$ cat src/rtl/enc_pkg.sv
// -----------------------------------------------------------------------------
// enc_pkg
// Shared definitions for the encrypt_seq block: sequencer state encoding,
// fixed parameter-byte addresses, the output window base and the preamble pad.
// pad_byte() forms one preamble byte from the current LFSR state.
// -----------------------------------------------------------------------------
package enc_pkg;

   typedef enum logic [2:0] {
      ST_IDLE    = 3'd0,
      ST_RD_LEN  = 3'd1,
      ST_RD_TAPS = 3'd2,
      ST_RD_SEED = 3'd3,
      ST_LOAD    = 3'd4,
      ST_PRE     = 3'd5,
      ST_MSG     = 3'd6,
      ST_DONE    = 3'd7
   } state_e;

   localparam int unsigned ADDR_LEN  = 32'd61;
   localparam int unsigned ADDR_TAPS = 32'd62;
   localparam int unsigned ADDR_SEED = 32'd63;
   localparam int unsigned OUT_BASE  = 32'd64;
   localparam logic [7:0]  PAD       = 8'h5F;

   function automatic logic [7:0] pad_byte(input logic [5:0] lfsr_s);
      return {2'b00, lfsr_s} ^ PAD;
   endfunction

endpackage

$ cat src/rtl/encrypt_seq_prelen_clamp.sv
// -----------------------------------------------------------------------------
// prelen_clamp
// Combinational clamp of the raw preamble-length byte into [PRE_MIN, PRE_MAX].
// Ports:
//   raw_i : byte read from the length location
//   len_o : clamped preamble length
// -----------------------------------------------------------------------------
module prelen_clamp #(
   parameter int PRE_MIN = 7,
   parameter int PRE_MAX = 142
) (
   input  logic [7:0] raw_i,
   output logic [7:0] len_o
);

   // Clamp raw length to the legal window.
   always_comb begin
      len_o = raw_i;
      if (raw_i < 8'(PRE_MIN)) begin
         len_o = 8'(PRE_MIN);
      end else if (raw_i > 8'(PRE_MAX)) begin
         len_o = 8'(PRE_MAX);
      end else begin
         len_o = raw_i;
      end
   end

endmodule

$ cat src/rtl/encrypt_seq.sv
// -----------------------------------------------------------------------------
// encrypt_seq
// Sequencer that reads preamble length, LFSR taps and seed from memory,
// loads an external 6-bit LFSR, writes a padded preamble and then the
// message XORed with the LFSR stream into the output window at OUT_BASE.
// Optional feature macro: ENCRYPT_SEQ_ABORT_EN adds an abort input that
// returns the sequencer to IDLE without a done pulse.
// Ports:
//   clk, rst_n            : clock, asynchronous active-low reset
//   start                 : request pulse, honoured in IDLE only
//   abort                 : (ENCRYPT_SEQ_ABORT_EN only) cancel a running sequence
//   busy, done            : in-progress flag, one-cycle completion pulse
//   mem_raddr / mem_rdata : combinational memory read port
//   mem_we/waddr/wdata    : memory write port
//   lfsr_state            : current external LFSR value
//   lfsr_en, lfsr_load    : LFSR advance / load strobes
//   taps, seed, pre_len   : registered LFSR configuration and clamped length
// -----------------------------------------------------------------------------
module encrypt_seq
   import enc_pkg::*;
#(
   parameter int AW      = 8,
   parameter int MSG_LEN = 50,
   parameter int PRE_MIN = 7,
   parameter int PRE_MAX = 142
) (
   input  logic          clk,
   input  logic          rst_n,
   input  logic          start,
`ifdef ENCRYPT_SEQ_ABORT_EN
   input  logic          abort,
`endif
   output logic          busy,
   output logic          done,
   output logic [AW-1:0] mem_raddr,
   input  logic [7:0]    mem_rdata,
   output logic          mem_we,
   output logic [AW-1:0] mem_waddr,
   output logic [7:0]    mem_wdata,
   input  logic [5:0]    lfsr_state,
   output logic          lfsr_en,
   output logic          lfsr_load,
   output logic [5:0]    taps,
   output logic [5:0]    seed,
   output logic [7:0]    pre_len
);

   localparam logic [7:0] MSG_LAST = 8'(MSG_LEN - 1);

   state_e     state_q,   state_d;
   logic [7:0] idx_q,     idx_d;
   logic [7:0] pre_len_q, pre_len_d;
   logic [5:0] taps_q,    taps_d;
   logic [5:0] seed_q,    seed_d;
   logic [7:0] clamp_len_s;
   logic       abort_s;

   prelen_clamp #(
      .PRE_MIN (PRE_MIN),
      .PRE_MAX (PRE_MAX)
   ) u_clamp (
      .raw_i (mem_rdata),
      .len_o (clamp_len_s)
   );

`ifdef ENCRYPT_SEQ_ABORT_EN
   // Abort only matters once a sequence is running.
   assign abort_s = abort & (state_q != ST_IDLE);
`else
   assign abort_s = 1'b0;
`endif

   assign taps    = taps_q;
   assign seed    = seed_q;
   assign pre_len = pre_len_q;

   // Next-state and output decode; every strobe defaults low.
   always_comb begin
      state_d   = state_q;
      idx_d     = idx_q;
      pre_len_d = pre_len_q;
      taps_d    = taps_q;
      seed_d    = seed_q;
      busy      = (state_q != ST_IDLE);
      done      = 1'b0;
      mem_raddr = '0;
      mem_we    = 1'b0;
      mem_waddr = '0;
      mem_wdata = 8'h00;
      lfsr_en   = 1'b0;
      lfsr_load = 1'b0;

      if (abort_s) begin
         // Strobes stay at their defaults; abort wins over everything.
         state_d = ST_IDLE;
      end else begin
         case (state_q)
            ST_IDLE: begin
               if (start) begin
                  state_d = ST_RD_LEN;
               end else begin
                  state_d = ST_IDLE;
               end
            end
            ST_RD_LEN: begin
               mem_raddr = AW'(ADDR_LEN);
               pre_len_d = clamp_len_s;
               state_d   = ST_RD_TAPS;
            end
            ST_RD_TAPS: begin
               mem_raddr = AW'(ADDR_TAPS);
               taps_d    = mem_rdata[5:0];
               state_d   = ST_RD_SEED;
            end
            ST_RD_SEED: begin
               mem_raddr = AW'(ADDR_SEED);
               seed_d    = mem_rdata[5:0];
               state_d   = ST_LOAD;
            end
            ST_LOAD: begin
               lfsr_load = 1'b1;
               idx_d     = 8'd0;
               state_d   = ST_PRE;
            end
            ST_PRE: begin
               mem_we    = 1'b1;
               lfsr_en   = 1'b1;
               mem_waddr = AW'(OUT_BASE) + AW'(idx_q);
               mem_wdata = pad_byte(lfsr_state);
               if (idx_q == (pre_len_q - 8'd1)) begin
                  idx_d   = 8'd0;
                  state_d = ST_MSG;
               end else begin
                  idx_d   = idx_q + 8'd1;
               end
            end
            ST_MSG: begin
               mem_raddr = AW'(idx_q);
               mem_we    = 1'b1;
               lfsr_en   = 1'b1;
               // Address wraps modulo 2^AW by truncation of the AW-bit sum.
               mem_waddr = AW'(OUT_BASE) + AW'(pre_len_q) + AW'(idx_q);
               mem_wdata = mem_rdata ^ {2'b00, lfsr_state};
               if (idx_q == MSG_LAST) begin
                  state_d = ST_DONE;
               end else begin
                  idx_d   = idx_q + 8'd1;
               end
            end
            ST_DONE: begin
               done    = 1'b1;
               state_d = ST_IDLE;
            end
            default: begin
               state_d = ST_IDLE;
            end
         endcase
      end
   end

   // State and configuration registers.
   always_ff @(posedge clk or negedge rst_n) begin
      if (!rst_n) begin
         state_q   <= ST_IDLE;
         idx_q     <= 8'd0;
         pre_len_q <= 8'd0;
         taps_q    <= 6'd0;
         seed_q    <= 6'd0;
      end else begin
         state_q   <= state_d;
         idx_q     <= idx_d;
         pre_len_q <= pre_len_d;
         taps_q    <= taps_d;
         seed_q    <= seed_d;
      end
   end

endmodule

$ cat config.mk
export PLATFORM = ihp-sg13g2
export DESIGN_NAME = encrypt_seq
export DESIGN_NICKNAME = d
export VERILOG_FILES = /design/src/rtl/enc_pkg.sv /design/src/rtl/encrypt_seq_prelen_clamp.sv /design/src/rtl/encrypt_seq.sv
export SDC_FILE = /design/constraint.sdc
export NUM_CORES = 1
export LEC_CHECK = 0
export ABC_AREA = 0
export BUFFER_PORTS_ARGS = -buffer_cell sg13g2_buf_2
export CORE_MARGIN = 25
export CORE_UTILIZATION = 40
export DETAILED_ROUTE_END_ITERATION = 6
export PLACE_DENSITY = 0.67
export REMOVE_ABC_BUFFERS = 1
export SLEW_MARGIN = 20
export SYNTH_ARGS = -nofsm -noshare
export SYNTH_HDL_FRONTEND = slang
export SYNTH_SLANG_ARGS = --single-unit
$ cat constraint.sdc
create_clock -name clk -period 1.35 [get_ports clk]
set_input_delay 0.135 -clock clk [delete_from_list [all_inputs] [get_ports clk]]
set_output_delay 0.135 -clock clk [all_outputs]
set_load 0.01 [all_outputs]
==> impl_metrics.ini, run 1 <==
[status]
status = finished, violations left
violated_checks = negative setup slack

[clocking]
clock_latency_ns = 0.23
ctsHtreeMaxLevel = 3
path_clk_slew_ns = 0.04
cts_tree = built
cts-root-buf = sg13g2_buf_4
clock-sinks = 31
clk_path_buf_depth = 2
tritoncts.num_buffers = 9

[timing]
rsz_0062_raised_after_global_routing = yes
report.final.slew_viol_count = 0
maxClockFrequency_mhz = 685
finalHoldViolations = 0
pins_over_their_fanout_limit = 0
post-route-period-util_pct = 108
finClkSkew_ns = 0.00706
measured_slew_at_the_worst_slew_check_pin_ns = 0.369
final_period_minus_worst_setup_slack_ns = 1.46
holdWs_ns = 0.0974
post-route-worst-setup-slack_ns = -0.109
slew_headroom_pct = 85.3
setup_violations = 5

[logic_synthesis]
synth_cell_type_count = 33
syn_std_cell_area_sq_mm = 0.00452
synth_seq_cells = 31
synth_cells = 311
synth.yosys.seq_area_share_pct = 33.6
syn_avg_cell_area_sq_um = 14.5
yosys_warnings = 1

[routing]
vias_cell = 6.04
dr.first_iter.drc_count = 142
antenna_violating_nets_post_route = 0
drt_wl_total_microns = 11200
routedWlPerCell_microns = 25.8
vias = 2628
detail_route.drc_violations = 0
detail_route.first_pass.iterations = 4

[power]
power_density_mw_per_mm2 = 968
p_int_mw = 3.48
power.net_switching_mw = 2.02
power.static_leakage_nw = 345
p_clk_share_pct = 8.5
seq_power_share_pct = 36.9
comb_power_share_pct = 54.6
vdd_drop_max_mv = 12.8
power.total_mw = 5.50
switching_share_pct = 36.7

[cells_and_area]
leading_cell_type_in_the_layout_fill_and_taps_excluded = sg13g2_buf_2
nFillCells = 657
mostFrequentLayoutCells = 81 x sg13g2_buf_2, 55 x sg13g2_buf_1, 31 x sg13g2_o21ai_1, 23 x sg13g2_nor2_1, 20 x sg13g2_dfrbpq_1
area_of_the_multi_input_gates_sq_mm = 0.00268
share_of_final_layout_standard_cells_stronger_than_drive_strength_1_pct = 30.3
number_of_diodes = 0
final_net_count = 453
areaGrowthSynthToFinish_pct = 25.8
seq_area_sq_mm = 0.00154

[setup_path]
worstPathMaxFanout = 5
critical_path.reg2reg.endpoint = state_q[1]
timing.critical_path.to_type = output port
worst-endpoint-required_ns = 1.22
r2r-start = pre_len[1]
reg2reg_depth = 9
timing.critical_path.from_type = register
data_arrival_time_at_the_worst_slack_endpoint_ns = 1.32
path_class = reg -> out
rrSetupSlack_ns = 0.01

[flow_run]
maxCapViolCount = 0

[global_routing]
grt_first_pass_wirelength_microns = 17300
grt_pass1_vias = 2660
globalRoute.totalOverflow = 0
overall_global_routing_resource_usage_pct = 6.34
antenna_violations_before_repair = 0
pin_count_of_the_biggest_net_entering_global_routing = 9

[place]
io_buffers = 65
finalWeightedCongestion = 0.533
preCtsSetupSlack_ns = -0.00215
dp.final_hpwl_microns = 8800

[hold_path]
worst_hold_path.endpoint = pre_len[6]
holdCritStartpoint = mem_rdata[6]
whs_path_depth = 3
hold_removal_path_class = in -> reg

[floorplan]
floorplan.die.height_microns = 156
nWellTaps = 0
initial_utilization_pct = 41.9
io_pins = 66
core.rowCount = 27
dieWidth_microns = 156
core_region_area_sq_mm = 0.0108
design.die.area_sq_mm = 0.0244
-- final cells by class --
class                           count  area share, %
Clock buffer                        9           2.30
Clock inverter                      1         0.0958
Inverter                           12           1.15
Multi-Input combinational cell    240           47.1
Sequential cell                    31           27.1
Timing Repair Buffer              142           22.3
-- sequential cells by signal, indices dropped and copies added (netlist names) --
name     flops
idx_q        8
pre_len      8
seed         6
state_q      3
taps         6
-- Yosys cell counts, drive strengths merged --
master,n,share of area (%)
nor3,14,3.8
and2,9,1.8
nand3b,9,2.5
inv,12,1.4
nor2,27,4.4
mux2,19,7.6
nand2b,8,1.6
or2,6,1.2
a21oi,20,4.0
xor2,4,1.3
or3,3,0.84
a221oi,3,0.96
dfrbpq,31,34
and4,2,0.64
nand3,18,3.6
xnor2,12,3.9
o21ai,31,6.2
a22oi,4,0.96
a21o,7,2.0
and3,6,1.7
nand4,4,0.96
nand2,17,2.8
nor4,9,3.4
nor2b,8,1.6
buf,28,7.1
-- power by group through the flow --
stage | Sequential (mW) | Combinational, mW | Clock [mW]
after floorplan | 2.16 | 1.38 | 0
after global placement | 2.03 | 2.61 | 0
after detailed placement | 2.03 | 2.67 | 0
after CTS | 2.03 | 2.86 | 0.474
after global routing | 2.07 | 3.33 | 0.528
final | 2.03 | 3.01 | 0.467
-- routing by layer --
metal	GRT usage [%]	wire, microns	vias to the layer above
Metal5	0	0	-
Metal4	0.0754	499	0
Metal3	10.6	5310	85
Metal2	15.2	5410	1184
Metal1	-	-	1359
-- worst max-delay path, stage by stage (launching register included) --
cell and delay, ns:
sg13g2_dfrbpq_2 0.22, sg13g2_buf_2 0.11, sg13g2_a21oi_1 0.07, sg13g2_o21ai_1 0.10
sg13g2_buf_2 0.12, sg13g2_nor4_2 0.05, sg13g2_nor3_2 0.11, sg13g2_mux2_1 0.18
sg13g2_nand3_1 0.05, sg13g2_buf_2 0.09
-- logic make-up (layout without fill, tap and decap cells) --
family          after synthesis  after routing  synth area share, %
simple gates                140            140                 30.9
compound gates               65             65                 14.1
buf+inv                      40            164                 8.59
flops                        31             31                 33.6
mux                          19             19                 7.63
xor+xnor                     16             16                 5.14
-- repair_timing --
item                                    4_1_cts  5_1_grt
pin swaps                                    17       16
hold buffers                                  0        0
endpoints found under the setup margin       15       24
setup buffers                                16        7
resized for setup                            26       15
-- stage by stage --
| stage | utilization (%) | area, sq um | setup TNS (ns) | std cells |
|---|---|---|---|---|
| finish | 52.7 | 5680 | -0.447 | 435 |
| global route | 52.7 | 5680 | -1.90 | 435 |
| CTS | 51.6 | 5570 | -0.504 | 428 |
| detailed placement | 48.5 | 5220 | -0.00215 | 402 |
| global placement | 48.5 | 5220 | 0 | 402 |
| floorplan | - | 4190 | 0 | 283 |
-- worst max path at each step --
stage	startpoint	end	cells after the start
2_1_floorplan	pre_len[2]	idx_q[1]	6
3_3_place_gp	pre_len[2]	mem_waddr[7]	8
3_5_place_dp	pre_len[1]	mem_waddr[7]	7
4_1_cts	pre_len[2]	mem_waddr[7]	9
5_1_grt	pre_len[1]	mem_waddr[7]	7
6_report	pre_len[2]	mem_waddr[7]	9
Power figures use the tool's default switching activity.
==> run 2, diff against run 1 <==
- CORE_ASPECT_RATIO: not set -> 1.1
- SKIP_LAST_GASP: not set -> 1
==> run 2 against run 1 <==
The flow still finishes with violations (negative setup slack). Cell count increased by 1.4%. Fmax decreased by 3.6%. Total power increased by 1.9%. Register-to-register slack got worse by 0.05 ns. Sequential share of layout area decreased by 0.65 points. Utilization decreased by 0.10 points. Worst hold slack improved by 0.0024 ns. Design area increased by 2.3%. Global-route usage decreased by 0.14 points. Via count decreased by 1.1%. Highest routed layer unchanged.
==> impl_metrics.ini, run 2 (synthesized netlist as in run 1, its figures left out) <==
[setup_path]
data_arrival_time_at_the_worst_slack_endpoint_ns = 1.38
critical_path.slowest_cell = sg13g2_dfrbpq_2
timing.critical_path.from_type = register
worstPathMaxFanout = 4
critical_path.cell_chain = buf_8, nor2_2, nor4_2, a221oi_1, buf_2, buf_2, buf_1, nor3_1, nor2b_2, nand3_1, buf_2
cpPeakStageDelay_ns = 0.21
timing.critical_path.to_type = output port
r2r-start = pre_len[0]
cpMostUsedCell = sg13g2_buf_2
path_class = reg -> out
worst-endpoint-required_ns = 1.22
crit_path_start = pre_len[2]

[cells_and_area]
areaGrowthSynthToFinish_pct = 28.8
leading_cell_type_in_the_layout_fill_and_taps_excluded = sg13g2_buf_2
share_of_final_layout_standard_cells_stronger_than_drive_strength_1_pct = 31.3
mostFrequentLayoutCells = 81 x sg13g2_buf_2, 57 x sg13g2_buf_1, 31 x sg13g2_o21ai_1, 22 x sg13g2_nor2_1, 21 x sg13g2_dfrbpq_1
finish.instance_area_sq_mm = 0.00582
number_of_diodes = 0
final_net_count = 459

[routing]
routedWlPerCell_microns = 25.7
vias = 2598
vias_cell = 5.89
antenna_violating_nets_post_route = 0
dr.first_iter.drc_count = 161
dr_wl_metal4_microns = 313
detail_route.first_pass.iterations = 4
wl_metal3_microns = 4800
detail_route.drc_violations = 0
drt_wl_total_microns = 11300
wl_metal2_microns = 6230

[status]
violated_checks = negative setup slack
status = finished, violations left

[timing]
post-route-worst-setup-slack_ns = -0.164
measured_slew_at_the_worst_slew_check_pin_ns = 0.368
setup_violations = 15
maxClockFrequency_mhz = 661
slew_headroom_pct = 85.3
rsz_0062_raised_after_global_routing = yes
pins_over_their_fanout_limit = 0
holdWs_ns = 0.0998
finalHoldViolations = 0
finClkSkew_ns = 0.00515
report.final.slew_viol_count = 0
final_period_minus_worst_setup_slack_ns = 1.51
post-route-period-util_pct = 112

[clocking]
clk_path_buf_depth = 2
ctsHtreeMaxLevel = 3
cts_tree = built
path_clk_slew_ns = 0.04
cts-root-buf = sg13g2_buf_4
postCtsHoldBufs = 0
clock_latency_ns = 0.22
clock-sinks = 31
tritoncts.num_buffers = 9

[place]
dp.final_hpwl_microns = 8840
preCtsSetupSlack_ns = -0.0154
finalWeightedCongestion = 0.535
post_dp_cell_area_sq_mm = 0.00523
io_buffers = 65

[hold_path]
hold_removal_path_class = in -> reg
holdCritStartpoint = mem_rdata[6]

[power]
p_clk_share_pct = 8.1
p_int_mw = 3.57
comb_power_share_pct = 55.9
power.total_mw = 5.61
power.net_switching_mw = 2.04
seq_power_share_pct = 36.0
power.static_leakage_nw = 360
power_density_mw_per_mm2 = 964
switching_share_pct = 36.3
vdd_drop_max_mv = 10.8

[global_routing]
pin_count_of_the_biggest_net_entering_global_routing = 9
globalRoute.totalOverflow = 0
overall_global_routing_resource_usage_pct = 6.20
grt_pass1_vias = 2581
grt_first_pass_wirelength_microns = 17500
antenna_violations_before_repair = 0

[floorplan]
initial_utilization_pct = 40.9
io_pins = 66
nWellTaps = 0
design.die.area_sq_mm = 0.0244
core_region_area_sq_mm = 0.0110
core.rowCount = 29
floorplan.die.height_microns = 161
dieWidth_microns = 151

[flow_run]
maxCapViolCount = 0
## run 2: cell type report
| cell class | count | area [sq um] |
|---|---|---|
| sequential | 31 | 1540 |
| clock inverter | 1 | 5.44 |
| fill | 663 | 5230 |
| inverter | 12 | 65.3 |
| timing repair buffer | 148 | 1390 |
| multi-input combinational | 240 | 2690 |
| clock buffer | 9 | 131 |
## run 2: worst max-delay path: cells and delay by family (launching register included)
family                 cells  cell delay [ns]
buffers and inverters      5             0.43
AOI/OAI and AO/OA          1             0.08
DFF                        1             0.21
and+or+nand+nor            5             0.44
## run 2: power groups by stage
stage          clock (mW)  combinational [mW]  sequential [mW]
6_report            0.456                3.13             2.02
3_5_place_dp            0                2.68             2.02
4_1_cts             0.457                2.94             2.01
2_1_floorplan           0                1.38             2.16
3_3_place_gp            0                2.64             2.01
5_1_grt             0.493                3.47             2.06
## run 2: stage by stage
| stage | utilization [%] | cells | TNS [ns] |
|---|---|---|---|
| after floorplan | - | 283 | 0 |
| after global placement | 47.4 | 404 | 0 |
| after detailed placement | 47.4 | 404 | -0.0261 |
| after CTS | 50.9 | 430 | -0.748 |
| after global routing | 52.6 | 441 | -2.94 |
| final | 52.6 | 441 | -0.943 |
## run 2: timing repair
item | CTS | global route
pin swaps | 20 | 28
setup buffers | 17 | 11
setup endpoints to repair | 24 | 25
resized for setup | 32 | 19
## run 2: per-layer routing
layer / up-vias / track usage (%) / share of wire (%)
Metal1: 1367 / - / -
Metal2: 1160 / 16.3 / 55
Metal3: 71 / 9.26 / 42
Metal4: 0 / 0.0744 / 2.8
Metal5: - / 0 / 0
## run 2: final timing paths
check,slack [ns],endpoint,cells after the start
min in group asynchronous,0.13,taps[4],1
worst min register to register,0.32,taps[2],1
worst max register to register,-0.04,idx_q[3],10
worst min-delay path,0.1,pre_len[6],3
worst max-delay path,-0.16,mem_waddr[6],11
max in group asynchronous,0.93,taps[2],2
==> run 3, diff against run 2 <==
- CELL_PAD_IN_SITES_DETAIL_PLACEMENT: not set -> 1
- CELL_PAD_IN_SITES_GLOBAL_PLACEMENT: not set -> 2
- CORE_MARGIN: 25 -> 20
- CORE_UTILIZATION: 40 -> 35
- PLACE_DENSITY: 0.67 -> 0.88
==> run 3 against run 2 <==
The flow still finishes with violations (negative setup slack). Critical endpoint is now mem_waddr[7]. Count of clock-buffer cells in the layout unchanged. Flip-flop and latch count unchanged. Fmax down 0.50%.
==> impl_metrics.ini, run 3 (synthesized netlist as in run 1, its figures left out) <==
[status]
status = finished, violations left
violated_checks = negative setup slack

[timing]
slew_headroom_pct = 84.5
final_period_minus_worst_setup_slack_ns = 1.52
report.final.slew_viol_count = 0
post-route-worst-setup-slack_ns = -0.172
pins_over_their_fanout_limit = 0
finalHoldViolations = 0
measured_slew_at_the_worst_slew_check_pin_ns = 0.388
rsz_0062_raised_after_global_routing = yes
maxClockFrequency_mhz = 657
finClkSkew_ns = 0.00520
post-route-period-util_pct = 113
totalNegativeSetupSlack_ns = -1.05
setup_violations = 15

[routing]
drt_wl_total_microns = 12700
dr.first_iter.drc_count = 124
routedWlPerCell_microns = 28.7
antenna_violating_nets_post_route = 0
detail_route.first_pass.iterations = 4
vias = 2648
detail_route.drc_violations = 0
vias_cell = 6.00

[setup_path]
cpPeakStageDelay_ns = 0.22
data_arrival_time_at_the_worst_slack_endpoint_ns = 1.39
r2r-start = idx_q[2]
rrSetupSlack_ns = -0.05
path_class = reg -> out
reg2reg_depth = 9
worst-endpoint-required_ns = 1.22
critical_path.cell_chain = nand3_1, nand3b_1, a221oi_1, buf_2, nor4_2, mux2_1, nand3_1, buf_2
worstPathMaxFanout = 5
timing.critical_path.to_type = output port
timing.critical_path.from_type = register
critical_path.slowest_cell = sg13g2_dfrbpq_2
critical_path.reg2reg.endpoint = idx_q[4]

[cells_and_area]
final_net_count = 459
share_of_final_layout_standard_cells_stronger_than_drive_strength_1_pct = 32.0
number_of_diodes = 0
areaGrowthSynthToFinish_pct = 28.6
mostFrequentLayoutCells = 79 x sg13g2_buf_2, 60 x sg13g2_buf_1, 31 x sg13g2_o21ai_1, 20 x sg13g2_dfrbpq_1
nFillCells = 907
leading_cell_type_in_the_layout_fill_and_taps_excluded = sg13g2_buf_2

[hold_path]
hold_removal_path_class = in -> reg
holdCritStartpoint = mem_rdata[6]
whs_path_depth = 3
worst_hold_path.endpoint = pre_len[6]

[floorplan]
initial_utilization_pct = 36.9
core.rowCount = 30
nWellTaps = 0
design.die.area_sq_mm = 0.0236
io_pins = 66
core_region_area_sq_mm = 0.0122
dieWidth_microns = 148
floorplan.die.height_microns = 159

[flow_run]
maxCapViolCount = 0

[global_routing]
globalRoute.totalOverflow = 0
overall_global_routing_resource_usage_pct = 7.10
grt_pass1_vias = 2740
antenna_violations_before_repair = 0
grt_first_pass_wirelength_microns = 18700
pin_count_of_the_biggest_net_entering_global_routing = 9

[power]
power_density_mw_per_mm2 = 974
power.static_leakage_nw = 389
vdd_drop_max_mv = 8.68
power.total_mw = 5.66

[place]
io_buffers = 65
dp.final_hpwl_microns = 9610
preCtsSetupSlack_ns = -0.0237
finalWeightedCongestion = 0.550

[clocking]
cts-root-buf = sg13g2_buf_4
path_clk_slew_ns = 0.04
clock_latency_ns = 0.23
tritoncts.num_buffers = 9
ctsHtreeMaxLevel = 3
clk_path_buf_depth = 2
cts_tree = built
clock-sinks = 31
[run 3: changes by cell type in the layout (fill, tap and decap cells not counted), moves of 2 or more]
cell / change
sg13g2_buf_2: -2
sg13g2_and2_2: +2
sg13g2_buf_1: +3
sg13g2_nor2_1: -3
sg13g2_a21oi_1: +2
sg13g2_nor2_2: +3
sg13g2_a21oi_2: -2
sg13g2_and2_1: -2
[run 3: final cells by class]
class | instances | area, sq um | share of cell area [%]
multi-input cells | 240 | 2710 | 46.7
flip-flops and latches | 31 | 1540 | 26.5
repair buffers | 148 | 1360 | 23.3
clock buffers | 9 | 131 | 2.25
inverters | 12 | 65.3 | 1.12
clock inverters | 1 | 5.44 | 0.0937
[run 3: what timing repair did]
action,in CTS,in global routing
setup buffers,15,16
pin swaps,18,18
hold endpoints to repair,0,0
hold buffers,0,0
gates resized for setup,30,19
gates cloned,0,0
endpoints found under the setup margin,17,26
[run 3: power by group]
| part | total (mW) | internal (mW) | switching, mW |
|---|---|---|---|
| clock | 0.467 | 0.245 | 0.222 |
| combinational | 3.15 | 1.49 | 1.66 |
| sequential | 2.04 | 1.81 | 0.229 |
[run 3: worst max-delay path by stage]
stage                    start            to  slack (ns)  cells after the start
floorplan           pre_len[2]      idx_q[1]       0.001                      6
global placement    pre_len[2]  mem_waddr[7]       0.007                      8
detailed placement    idx_q[0]      idx_q[5]       -0.02                      7
CTS                 pre_len[2]  mem_waddr[7]       -0.09                      9
global route          idx_q[2]  mem_waddr[7]       -0.30                      8
finish                idx_q[2]  mem_waddr[7]       -0.17                      8
[run 3: critical path, delay by kind of cell (launching register included)]
family / cells / cell delay (ns)
simple gates: 4 / 0.45
compound gates: 1 / 0.10
mux: 1 / 0.19
buf+inv: 2 / 0.21
flops: 1 / 0.22
[run 3: routing by layer]
layer   routed length, microns  global-route usage (%)
Metal4                     222                       0
Metal3                    5260                    10.7
Metal2                    7170                    18.6
Metal5                       0                       0
[run 3: stage by stage]
stage | cell area (sq um) | hold WS [ns] | instances | utilization (%)
after floorplan | 4190 | 0.232 | 283 | -
after global placement | 5260 | 0.309 | 402 | 42.9
after detailed placement | 5260 | 0.313 | 402 | 42.9
after CTS | 5630 | 0.101 | 427 | 45.9
after global routing | 5810 | 0.103 | 441 | 47.4
final | 5810 | 0.108 | 441 | 47.4
